File: src/rtl/dcache_2way.sv
// 2-way set-associative, write-back, write-allocate byte cache with 4-byte blocks.
// Hits complete combinationally in IDLE; misses walk WRITEBACK/FETCH/UPDATE.
module dcache_2way #(
  parameter int unsigned ADDR_W   = 8,
  parameter int unsigned SET_BITS = 2
) (
  input  logic                clk,
  input  logic                reset,
  input  logic                read,
  input  logic                write,
  input  logic [ADDR_W-1:0]   address,
  input  logic [7:0]          writedata,
  output logic [7:0]          readdata,
  output logic                busywait,
  output logic                mem_read,
  output logic                mem_write,
  output logic [ADDR_W-3:0]   mem_address,
  output logic [31:0]         mem_writedata,
  input  logic [31:0]         mem_readdata,
  input  logic                mem_busywait
);

  localparam int unsigned TAG_W = ADDR_W - 2 - SET_BITS;
  localparam int unsigned NSETS = 1 << SET_BITS;

  typedef enum logic [1:0] {S_IDLE, S_WRITEBACK, S_FETCH, S_UPDATE} state_t;

  state_t                state_q, state_d;
  logic [NSETS-1:0]      valid_q [2];
  logic [NSETS-1:0]      valid_d [2];
  logic [NSETS-1:0]      dirty_q [2];
  logic [NSETS-1:0]      dirty_d [2];
  logic [NSETS-1:0]      lru_q, lru_d;
  logic [TAG_W-1:0]      tag_q [2][NSETS];
  logic [TAG_W-1:0]      tag_d [2][NSETS];
  logic [31:0]           data_q [2][NSETS];
  logic [31:0]           data_d [2][NSETS];
  logic [7:0]            rdata_q, rdata_d;
  logic [TAG_W-1:0]      miss_tag_q, miss_tag_d;
  logic [SET_BITS-1:0]   miss_idx_q, miss_idx_d;
  logic                  victim_q, victim_d;
  logic [31:0]           fill_q, fill_d;

  logic [TAG_W-1:0]      req_tag;
  logic [SET_BITS-1:0]   req_idx;
  logic [1:0]            req_off;
  logic                  req, hit0, hit1, hit, hit_way;
  logic                  victim_c, victim_dirty;
  logic [31:0]           hit_blk, wr_blk;
  logic [7:0]            hit_byte;
  logic                  busy_c, mem_read_c, mem_write_c;

  assign req_tag = address[ADDR_W-1 -: TAG_W];
  assign req_idx = address[2 +: SET_BITS];
  assign req_off = address[1:0];

  // Simultaneous read and write is treated as no request at all.
  assign req     = read ^ write;
  assign hit0    = valid_q[0][req_idx] && (tag_q[0][req_idx] == req_tag);
  assign hit1    = valid_q[1][req_idx] && (tag_q[1][req_idx] == req_tag);
  assign hit     = req && (hit0 || hit1);
  assign hit_way = hit1;

  // Prefer an empty way (way 0 first), else evict the LRU way.
  assign victim_c     = !valid_q[0][req_idx] ? 1'b0 :
                        !valid_q[1][req_idx] ? 1'b1 : lru_q[req_idx];
  assign victim_dirty = valid_q[victim_c][req_idx] && dirty_q[victim_c][req_idx];

  always_comb begin
    hit_blk  = hit1 ? data_q[1][req_idx] : data_q[0][req_idx];
    hit_byte = hit_blk[{req_off, 3'b000} +: 8];
    wr_blk   = hit_blk;
    wr_blk[{req_off, 3'b000} +: 8] = writedata;
  end

  always_comb begin
    state_d       = state_q;
    valid_d       = valid_q;
    dirty_d       = dirty_q;
    lru_d         = lru_q;
    tag_d         = tag_q;
    data_d        = data_q;
    rdata_d       = rdata_q;
    miss_tag_d    = miss_tag_q;
    miss_idx_d    = miss_idx_q;
    victim_d      = victim_q;
    fill_d        = fill_q;
    busy_c        = 1'b0;
    mem_read_c    = 1'b0;
    mem_write_c   = 1'b0;
    mem_address   = '0;
    mem_writedata = '0;
    case (state_q)
      S_IDLE: begin
        if (hit) begin
          lru_d[req_idx] = ~hit_way;
          if (read) begin
            rdata_d = hit_byte;
          end else begin
            data_d[hit_way][req_idx]  = wr_blk;
            dirty_d[hit_way][req_idx] = 1'b1;
          end
        end else if (req) begin
          busy_c     = 1'b1;
          miss_tag_d = req_tag;
          miss_idx_d = req_idx;
          victim_d   = victim_c;
          state_d    = victim_dirty ? S_WRITEBACK : S_FETCH;
        end
      end
      S_WRITEBACK: begin
        busy_c        = 1'b1;
        mem_write_c   = 1'b1;
        mem_address   = {tag_q[victim_q][miss_idx_q], miss_idx_q};
        mem_writedata = data_q[victim_q][miss_idx_q];
        if (!mem_busywait) state_d = S_FETCH;
      end
      S_FETCH: begin
        busy_c      = 1'b1;
        mem_read_c  = 1'b1;
        mem_address = {miss_tag_q, miss_idx_q};
        if (!mem_busywait) begin
          fill_d  = mem_readdata;
          state_d = S_UPDATE;
        end
      end
      S_UPDATE: begin
        busy_c                        = 1'b1;
        data_d[victim_q][miss_idx_q]  = fill_q;
        tag_d[victim_q][miss_idx_q]   = miss_tag_q;
        valid_d[victim_q][miss_idx_q] = 1'b1;
        dirty_d[victim_q][miss_idx_q] = 1'b0;
        state_d                       = S_IDLE;
      end
      default: state_d = S_IDLE;
    endcase
  end

  // Handshake outputs drop the instant reset goes low.
  assign busywait  = busy_c & reset;
  assign mem_read  = mem_read_c & reset;
  assign mem_write = mem_write_c & reset;
  assign readdata  = (state_q == S_IDLE && hit && read) ? hit_byte : rdata_q;

  always_ff @(posedge clk or negedge reset) begin
    if (!reset) begin
      state_q    <= S_IDLE;
      valid_q    <= '{default: '0};
      dirty_q    <= '{default: '0};
      lru_q      <= '0;
      rdata_q    <= '0;
      miss_tag_q <= '0;
      miss_idx_q <= '0;
      victim_q   <= 1'b0;
      fill_q     <= '0;
    end else begin
      state_q    <= state_d;
      valid_q    <= valid_d;
      dirty_q    <= dirty_d;
      lru_q      <= lru_d;
      rdata_q    <= rdata_d;
      miss_tag_q <= miss_tag_d;
      miss_idx_q <= miss_idx_d;
      victim_q   <= victim_d;
      fill_q     <= fill_d;
    end
  end

  // Tag and data storage carry no reset; valid bits guard them.
  always_ff @(posedge clk) begin
    tag_q  <= tag_d;
    data_q <= data_d;
  end

endmodule

File: config.mk
export PLATFORM = ihp-sg13g2
export DESIGN_NAME = dcache_2way
export DESIGN_NICKNAME = d
export VERILOG_FILES = /design/src/rtl/dcache_2way.sv
export SDC_FILE = /design/constraint.sdc
export NUM_CORES = 1
export LEC_CHECK = 0
export BUFFER_PORTS_ARGS = -buffer_cell sg13g2_buf_2
export CAP_MARGIN = 0
export CORE_ASPECT_RATIO = 0.75
export CORE_MARGIN = 20
export CORE_UTILIZATION = 50
export DETAILED_ROUTE_END_ITERATION = 10
export GPL_TIMING_DRIVEN = 1
export PLACE_DENSITY_LB_ADDON = 0.1
export SETUP_SLACK_MARGIN = 0.1
export SLEW_MARGIN = 10
export SYNTH_ARGS = -nofsm -noshare
export SYNTH_HDL_FRONTEND = slang
export SYNTH_SLANG_ARGS = --single-unit
File: constraint.sdc
create_clock -name clk -period 1.63 [get_ports clk]
set_input_delay 0.0815 -clock clk [delete_from_list [all_inputs] [get_ports clk]]
set_output_delay 0.0815 -clock clk [all_outputs]
set_load 0.02 [all_outputs]
==> flow_metrics.env, run 1 <==
export IMPL_setup_viol=294
export IMPL_clock_sinks=357
export IMPL_rsz0062_at_grt="true"
export IMPL_combPwrFrac_pct=34.4
export IMPL_place_congestion=0.539
export IMPL_core_um2=77000
export IMPL_cts_buffer_depth=3
export IMPL_cp_startpoint="tag_q[15]"
export IMPL_wl_metal2_um=52600
export IMPL_num_vias=21400
export IMPL_grtUsagemetal3_pct=28.2
export IMPL_status="complete, but fails checks"
export IMPL_synth_warnings=1
export IMPL_io_pins=102
export IMPL_grt_ovfl_total=0
export IMPL_layout_setup_ws_ps=-259
export IMPL_drt_first_pass_iters=5
export IMPL_crit_family="buffers and inverters"
export IMPL_detailroute_wirelength_metal4_um=8990
export IMPL_startpoint_type="flop"
export IMPL_drc=0
export IMPL_cpPeakStageDelay_ps=190
export IMPL_yosysSeqAreaShare_pct=44.5
export IMPL_dp_cells=2753
export IMPL_min_path_type="in -> reg"
export IMPL_max_freq_mhz=529
export IMPL_grt_pass1_wl_um=177000
export IMPL_finalHoldViolations=0
export IMPL_max_slew_margin_rel_pct=83.2
export IMPL_grt_util_metal4_pct=0.755
export IMPL_drtIter0Drc=1868
export IMPL_rr_worst_depth=13
export IMPL_worst_path_buf_inv=7
export IMPL_io_buffers=101
export IMPL_cap_violations=0
export IMPL_die_x_um=364
export IMPL_nets=2987
export IMPL_r2r_end="data_q[229]"
export IMPL_cp_cell_sequence="mux2_1 > xnor2_1 > nand3b_1 > buf_4 > a21o_2 > buf_8 > buf_2 > buf_8 > buf_8 > nand3b_1 > buf_2 > a21oi_2 > buf_8"
export IMPL_std_cell_rows=63
export IMPL_p_int_w=0.0281
export IMPL_synth_distinct_cells=32
export IMPL_first_global_vias=21000
export IMPL_fin_crit_sh_pct=116
export IMPL_syn_area_per_cell_um2=18.4
export IMPL_postRouteAntennaNets=0
export IMPL_critPathKind="reg -> out"
export IMPL_start_util_pct=51.1
export IMPL_ir_worst_vdd_mv=14.9
export IMPL_cp_required_ps=1550
export IMPL_final_common_cell="a22oi_1"
export IMPL_cp_slowest_cell="dfrbpq_2"
export IMPL_crit_top_cell="buf_8"
export IMPL_rrSetupSlack_ps=-250
export IMPL_swShare_pct=29.5
export IMPL_cp_arrival_ps=1810
export IMPL_grtUsagemetal2_pct=32.3
export IMPL_violations="setup timing"
export IMPL_crit_path_end_kind="primary output"
export IMPL_switchingPower_w=0.0118
export IMPL_ys_seq_elements=357
export IMPL_grt_max_degree=9
export IMPL_cts_root_buf="buf_16"
export IMPL_n_antenna_cell=0
export IMPL_yosys_most_used_dff="dfrbpq_1"
export IMPL_pwr_share_clk_pct=20.0
export IMPL_clk_pin_slew_ps=20
export IMPL_wl_per_cell_um=42.7
export IMPL_worst_pin_slew_ps=421
export IMPL_whs_path_depth=2
export IMPL_wirelength_um=125000
export IMPL_power_frac_seq_pct=45.7
export IMPL_fin_tns_setup_ps=-39140
export IMPL_drv_slew=0
export IMPL_cts_htree_levels=3
export IMPL_numCtsBuffers=54
export IMPL_die_area_um2=103000
export IMPL_fin_skew_ps=5.88
export IMPL_syn_to_final_growth_pct=32.8
export IMPL_tritoncts="built"
export IMPL_postSynthCellCount=2143
export IMPL_clk_latency_ps=290
export IMPL_place_ws_ps=-196
export IMPL_wl_metal3_um=62500
export IMPL_r2r_start="tag_q[15]"
export IMPL_power_density_nw_per_um2=763
export IMPL_netlist_area_um2=39400
export IMPL_grt_total_usage_pct=15.3
export IMPL_antenna_found_initial=0
export IMPL_period_needed_ps=1890
export IMPL_via_per_inst=7.30
export IMPL_dp_hpwl_um=95400
export IMPL_critical_path_endpoint="busywait"
export IMPL_cp_max_fo=5
export IMPL_grt_most_used_layer="Metal2"
export IMPL_die_h_um=283
export IMPL_drv_fanout=0
export IMPL_taps=0
export IMPL_final_cell_mix="a22oi_1, dfrbpq_1, tiehi, o21ai_1, buf_1"
export IMPL_stdcell_count=2936
export IMPL_drive_above_1_share_pct=20.7
export IMPL_p_leak_nw=2030
export IMPL_worst_path_stages=13
power groups by stage:
stage               registers (W)  clock network [W]  logic (W)
finish                     0.0182            0.00796     0.0137
global placement           0.0181                  0     0.0109
floorplan                  0.0174                  0    0.00722
global route               0.0184            0.00820     0.0144
detailed placement         0.0182                  0     0.0110
CTS                        0.0181            0.00789     0.0129
state kept, by name, indices dropped and copies added, names as in the netlist:
register and flops:
victim_q 1, tag_q 32, data_q 256, miss_idx_q 2
lru_q 4, valid_q 8, rdata_q 8, dirty_q 8
miss_tag_q 4, state_q 2, fill_q 32
area by class of cell:
type / instances / area (µm²)
Multi-Input combinational cell: 1443 / 18100
Clock buffer: 58 / 2610
Sequential cell: 357 / 17500
Inverter: 22 / 123
Tie cell: 288 / 2090
Timing Repair Buffer: 768 / 11800
Fill cell: 3518 / 24800
Yosys cell counts, types with 22 or more instances:
master,n,share of area (%)
and2_1,65,1.5
buf_1,143,2.6
a22oi_1,358,9.9
mux2_1,165,7.6
o21ai_1,276,6.4
nor3_1,39,0.90
inv_1,22,0.30
nand2_1,115,2.1
buf_8,47,2.8
a221oi_1,48,1.8
nand4_1,39,1.1
nor2_1,29,0.53
nand3_1,135,3.1
buf_2,79,1.8
mux4_1,83,8.0
dfrbpq_1,357,44
buf_4,44,1.6
layer usage:
| layer | part of all wire (%) | vias up |
|---|---|---|
| Metal4 | 7.2 | 87 |
| Metal5 | 0.90 | - |
| Metal3 | 50 | 1315 |
| Metal2 | 42 | 10300 |
| Metal1 | - | 9749 |
cells by family after synthesis:
family / after synthesis / synth area share, %
other cells: 1 / 0.0184
flops: 357 / 44.5
simple gates: 480 / 10.8
mux: 248 / 15.6
xor+xnor: 13 / 0.480
compound gates: 702 / 18.6
buf+inv: 342 / 10.0
timing repair:
item,in CTS,in global routing
pin swaps,138,95
endpoints found under the setup margin,325,328
gates resized for setup,251,88
hold endpoints to repair,35,0
setup buffers,55,35
hold buffers,35,0
per-stage QoR:
| stage | power [W] | utilization [%] | instance area (µm²) | hold WS (ps) |
|---|---|---|---|---|
| after floorplan | 0.0246 | - | 41400 | 179 |
| after global placement | 0.0289 | 58.6 | 45100 | 271 |
| after detailed placement | 0.0292 | 58.6 | 45100 | 273 |
| after CTS | 0.0389 | 66.2 | 51000 | 23.8 |
| after global routing | 0.0410 | 67.9 | 52300 | 28.1 |
| final | 0.0399 | 67.9 | 52300 | 51.2 |
worst min path at each step:
stage	slack [ps]	to	from
5_1_grt	30	miss_tag_q[1]	address[5]
4_1_cts	20	miss_tag_q[1]	address[5]
3_5_place_dp	270	fill_q[8]	mem_readdata[8]
3_3_place_gp	270	fill_q[11]	mem_readdata[11]
6_report	50	miss_tag_q[1]	address[5]
2_1_floorplan	180	dirty_q[0]	reset
Note: power is estimated with default switching activity, not from simulation.
==> run 2: changes to the inputs <==
- CTS_BUF_LIST: not set -> sg13g2_buf_8
- RECOVER_POWER: not set -> 25
==> run 2 against run 1 <==
The run still ends with setup timing unresolved. Flip-flop and latch count did not move. Sequential share of layout area rose by 1.1 points. Cell count rose by 0.34%. Worst hold slack improved by 140 ps. Register-to-register slack barely moved. Sequential power barely moved.
==> flow_metrics.env, run 2 (same netlist as run 1, synthesis figures left out) <==
export IMPL_cap_violations=0
export IMPL_max_slew_margin_rel_pct=80.6
export IMPL_cts_root_buf="buf_8"
export IMPL_p_leak_nw=2080
export IMPL_drv_slew=0
export IMPL_clk_latency_ps=330
export IMPL_cp_required_ps=1550
export IMPL_grt_max_degree=9
export IMPL_fin_skew_ps=14.3
export IMPL_fin_crit_sh_pct=117
export IMPL_wl_per_cell_um=42.2
export IMPL_cpPeakStageDelay_ps=190
export IMPL_drtIter0Drc=1883
export IMPL_rsz0062_at_grt="true"
export IMPL_worst_pin_slew_ps=488
export IMPL_cp_slowest_cell="dfrbpq_2"
export IMPL_dp_cells=2753
export IMPL_detailroute_wirelength_metal4_um=8460
export IMPL_wirelength_um=124000
export IMPL_grt_total_usage_pct=15.2
export IMPL_cts_buffer_depth=3
export IMPL_taps=0
export IMPL_wl_metal2_um=52700
export IMPL_wl_metal3_um=62000
export IMPL_crit_path_end_kind="primary output"
export IMPL_tritoncts="built"
export IMPL_postRouteAntennaNets=0
export IMPL_antenna_found_initial=0
export IMPL_layout_setup_ws_ps=-281
export IMPL_power_density_nw_per_um2=726
export IMPL_largest_reg_flops=256
export IMPL_period_needed_ps=1910
export IMPL_crit_family="multiplexers"
export IMPL_top_regs="data_q: 256 flops, fill_q: 32 flops, tag_q: 32 flops"
export IMPL_drc=0
export IMPL_drv_fanout=0
export IMPL_dp_hpwl_um=95400
export IMPL_worst_path_buf_inv=4
export IMPL_clock_sinks=357
export IMPL_drive_above_1_share_pct=20.9
export IMPL_io_pins=102
export IMPL_min_path_type="in -> reg"
export IMPL_critPathKind="reg -> out"
export IMPL_start_util_pct=51.1
export IMPL_cp_max_fo=3
export IMPL_die_area_um2=103000
export IMPL_grt_pass1_wl_um=176000
export IMPL_stdcell_count=2946
export IMPL_place_congestion=0.539
export IMPL_startpoint_type="flop"
export IMPL_nets=2996
export IMPL_ir_worst_vdd_mv=16.2
export IMPL_numCtsBuffers=54
export IMPL_status="complete, but fails checks"
export IMPL_grt_ovfl_total=0
export IMPL_final_cell_mix="a22oi_1, dfrbpq_1, tiehi, o21ai_1, buf_1"
export IMPL_n_antenna_cell=0
export IMPL_std_cell_rows=63
export IMPL_die_h_um=283
export IMPL_top_register="data_q"
export IMPL_setup_viol=286
export IMPL_total_power_w=0.0368
export IMPL_first_global_vias=21100
export IMPL_cts_htree_levels=3
export IMPL_clk_pin_slew_ps=30
export IMPL_io_buffers=101
export IMPL_cp_cell_sequence="mux2_1 > xnor2_1 > nand3b_1 > buf_4 > a21o_2 > buf_4 > buf_8 > mux2_2 > mux2_1 > buf_8"
export IMPL_core_um2=77000
export IMPL_final_common_cell="a22oi_1"
export IMPL_max_freq_mhz=523
export IMPL_num_vias=21300
export IMPL_die_x_um=364
export IMPL_drt_first_pass_iters=7
export IMPL_finalHoldViolations=0
export IMPL_syn_to_final_growth_pct=28.7
export IMPL_cp_arrival_ps=1830
export IMPL_violations="setup timing"
export IMPL_via_per_inst=7.25
[run 2: cell count changes in the layout (fill, tap and decap cells not counted), sizes merged]
cell / delta
dlygate4sd3: +2
buf: +6
inv: +2
[run 2: layout make-up]
type                            instances  area [µm²]
Inverter                               22         122
Multi-Input combinational cell       1443       18100
Clock buffer                           57        1340
Tie cell                              288        2090
Fill cell                            3655       26400
Clock inverter                          2        12.7
Timing Repair Buffer                  777       11500
Sequential cell                       357       17500
[run 2: worst reg2reg max path, delay by kind of cell (launching register included)]
family                 cells  stage delay, ps
flip-flops                 1             190
XOR/XNOR                   1              90
AO/OA/AOI/OAI              3             350
multiplexers               2             280
AND/OR/NAND/NOR            1             170
buffers and inverters      7             660
[run 2: final timing paths]
path / start / to / slack, ps / cells past startpoint
worst max-delay path: tag_q[15] / readdata[3] / -280 / 10
worst min-delay path: address[2] / miss_idx_q[0] / 190 / 4
worst max register to register: tag_q[15] / data_q[126] / -250 / 14
worst min register to register: valid_q[4] / valid_q[4] / 290 / 1
max in group asynchronous: reset / fill_q[6] / 580 / 4
min in group asynchronous: reset / fill_q[2] / 460 / 2
[run 2: repair_timing]
item                                    4_1_cts  5_1_grt
hold buffers                                 37        0
endpoints found under the hold margin        38        0
endpoints found under the setup margin      326      334
setup buffers                                77       20
cloned                                        0        0
resized for setup                           241      105
pin swaps                                   123       88
[run 2: routing by layer]
metal   vias to the layer above  part of all wire [%]  global-route usage, %
Metal1                     9771                     -                      -
Metal2                    10200                    42                   32.1
Metal3                     1293                    50                   27.9
Metal4                       67                   6.8                  0.817
Metal5                        -                  0.97                  0.360
[run 2: report_power, final]
group / switching (W) / internal (W)
logic: 0.00714 / 0.00650
registers: 0.00176 / 0.0164
clock network: 0.00237 / 0.00258
total: 0.0113 / 0.0255
[run 2: stage by stage]
| stage | area (µm²) | setup TNS, ps | hold slack, ps | setup slack, ps | util (%) |
|---|---|---|---|---|---|
| 3_3_place_gp | 45100 | -18720 | 271 | -164 | 58.6 |
| 6_report | 50700 | -24610 | 190 | -281 | 65.8 |
| 3_5_place_dp | 45100 | -25340 | 273 | -196 | 58.6 |
| 2_1_floorplan | 41400 | 0 | 179 | 179 | - |
| 5_1_grt | 50700 | -47800 | 165 | -402 | 65.8 |
| 4_1_cts | 49600 | -10390 | 154 | -311 | 64.4 |
==> run 3: changes to the inputs <==
- CORE_MARGIN: 20 -> 25
- SLEW_MARGIN: 10 -> not set
==> run 3 against run 2 <==
Worst hold slack improved by 20 ps. The run still ends with setup timing unresolved. Maximum frequency shrank 1.2%. Flip-flop and latch count is the same. Combinational power grew 7%. Critical path depth is 6 higher. Utilization rose by 1.2 points. Clock skew is 0.60 ps lower. Via count increased by 0.55%. Die area grew 6.4%. First-iteration DRC count up 1.8%. Final area grew 1.8%.
==> flow_metrics.env, run 3 (same netlist as run 1, synthesis figures left out) <==
export IMPL_status="complete, but fails checks"
export IMPL_violations="setup timing"
export IMPL_final_cell_mix="a22oi_1, dfrbpq_1, tiehi, o21ai_1, buf_1"
export IMPL_start_util_pct=51.1
export IMPL_fin_skew_ps=13.7
export IMPL_die_x_um=374
export IMPL_cts_root_buf="buf_8"
export IMPL_core_um2=77000
export IMPL_syn_to_final_growth_pct=31.0
export IMPL_top_layer_used="Metal5"
export IMPL_cap_violations=0
export IMPL_largest_reg_flops=256
export IMPL_first_global_vias=21400
export IMPL_cp_required_ps=1820
export IMPL_die_h_um=293
export IMPL_grt_total_usage_pct=14.7
export IMPL_rsz0062_at_grt="true"
export IMPL_fillCellCount=3601
export IMPL_ir_worst_vdd_mv=16.8
export IMPL_num_vias=21500
export IMPL_wl_metal3_um=61700
export IMPL_nets=2989
export IMPL_grt_ovfl_total=0
export IMPL_numCtsBuffers=54
export IMPL_fin_tns_setup_ps=-52690
export IMPL_power_density_nw_per_um2=732
export IMPL_max_freq_mhz=517
export IMPL_detailroute_wirelength_metal4_um=9100
export IMPL_crit_path_end_kind="flop"
export IMPL_wirelength_um=126000
export IMPL_max_slew_margin_rel_pct=81.7
export IMPL_cts_htree_levels=3
export IMPL_total_power_w=0.0377
export IMPL_drv_fanout=0
export IMPL_wl_metal2_um=52700
export IMPL_wl_per_cell_um=43.0
export IMPL_clk_pin_slew_ps=40
export IMPL_worst_pin_slew_ps=458
export IMPL_grt_pass1_wl_um=179000
export IMPL_taps=0
export IMPL_io_buffers=101
export IMPL_cp_max_fo=8
export IMPL_n_antenna_cell=0
export IMPL_via_per_inst=7.30
export IMPL_final_common_cell="a22oi_1"
export IMPL_std_cell_rows=63
export IMPL_drv_slew=0
export IMPL_dp_hpwl_um=97300
export IMPL_cp_arrival_ps=2120
export IMPL_period_needed_ps=1930
export IMPL_grt_max_degree=9
export IMPL_startpoint_type="flop"
export IMPL_cts_buffer_depth=3
export IMPL_antenna_found_initial=0
export IMPL_top_regs="data_q: 256 flops, fill_q: 32 flops, tag_q: 32 flops"
export IMPL_drive_above_1_share_pct=19.9
export IMPL_tritoncts="built"
export IMPL_fin_crit_sh_pct=119
export IMPL_fin_util_pct=66.9
export IMPL_finalHoldViolations=0
export IMPL_top_register="data_q"
export IMPL_drt_first_pass_iters=5
export IMPL_place_congestion=0.572
export IMPL_drc=0
export IMPL_io_pins=102
export IMPL_postRouteAntennaNets=0
export IMPL_p_leak_nw=2050
export IMPL_clk_latency_ps=330
export IMPL_setup_viol=305
export IMPL_critPathKind="reg -> reg"
export IMPL_clock_sinks=357
export IMPL_drtIter0Drc=1917
export IMPL_layout_setup_ws_ps=-304
export IMPL_min_path_type="in -> reg"
export IMPL_die_area_um2=110000
-- run 3: cell types whose count changed in the layout (fill, tap and decap cells not counted), moves of 5 or more --
cell      previous run  this run
dfrbpq_2            22         4
dfrbpq_1           335       353
nor3_2              15         2
buf_2              170       165
buf_16              39        77
nor3_1              24        37
buf_1              265       258
buf_4               72        54
buf_8              251       236
-- run 3: final timing paths --
| check | depth (start not counted) | to | from | slack [ps] |
|---|---|---|---|---|
| min in group asynchronous | 1 | valid_q[3] | reset | 320 |
| worst max register to register | 16 | data_q[209] | tag_q[1] | -300 |
| worst max-delay path | 16 | data_q[209] | tag_q[1] | -300 |
| worst min-delay path | 4 | miss_idx_q[0] | address[2] | 210 |
| worst min register to register | 1 | valid_q[5] | valid_q[5] | 290 |
| max in group asynchronous | 4 | fill_q[17] | reset | 530 |
-- run 3: power breakdown --
| group | internal, W | switching, W |
|---|---|---|
| clock network | 0.00258 | 0.00236 |
| registers | 0.0164 | 0.00188 |
| logic | 0.00737 | 0.00717 |
-- run 3: area by class of cell --
| type | count | area [µm²] | share of cell area [%] |
|---|---|---|---|
| inverters | 22 | 122 | 0.236 |
| multi-input cells | 1443 | 18000 | 34.9 |
| clock inverters | 2 | 12.7 | 0.0246 |
| clock buffers | 57 | 1340 | 2.61 |
| tie cells | 288 | 2090 | 4.05 |
| flip-flops and latches | 357 | 17500 | 33.9 |
| repair buffers | 770 | 12500 | 24.2 |
-- run 3: metal layers --
layer   vias to the layer above  global-route usage [%]
Metal2                    10200                    30.5
Metal3                     1378                    26.5
Metal5                        -                   0.940
Metal4                      132                   0.979
Metal1                     9757                       -
-- run 3: repair_timing --
action	4_1_cts	5_1_grt
hold buffers	37	0
gates resized for setup	301	64
hold endpoints to repair	38	0
setup endpoints to repair	330	332
setup buffers	81	17
pin swaps	252	126
-- run 3: through the flow --
stage / setup slack, ps / instances / instance area [µm²] / hold slack, ps
floorplan: 179 / 2430 / 41400 / 179
global placement: -390 / 2745 / 45100 / 271
detailed placement: -431 / 2745 / 45100 / 271
CTS: -317 / 2922 / 50900 / 145
global route: -424 / 2939 / 51600 / 167
finish: -304 / 2939 / 51600 / 210
-- run 3: critical path, stage by stage (launching register included) --
cell      delay [ps]
dfrbpq_2         190
mux4_1           220
xnor2_1           90
nand3_1           80
buf_4            100
buf_2             80
a21oi_2           90
buf_1             90
buf_2             80
buf_8             70
buf_8             70
buf_16            70
buf_2             70
nor2_2            40
buf_4            100
a221oi_1         240
o21ai_1          110
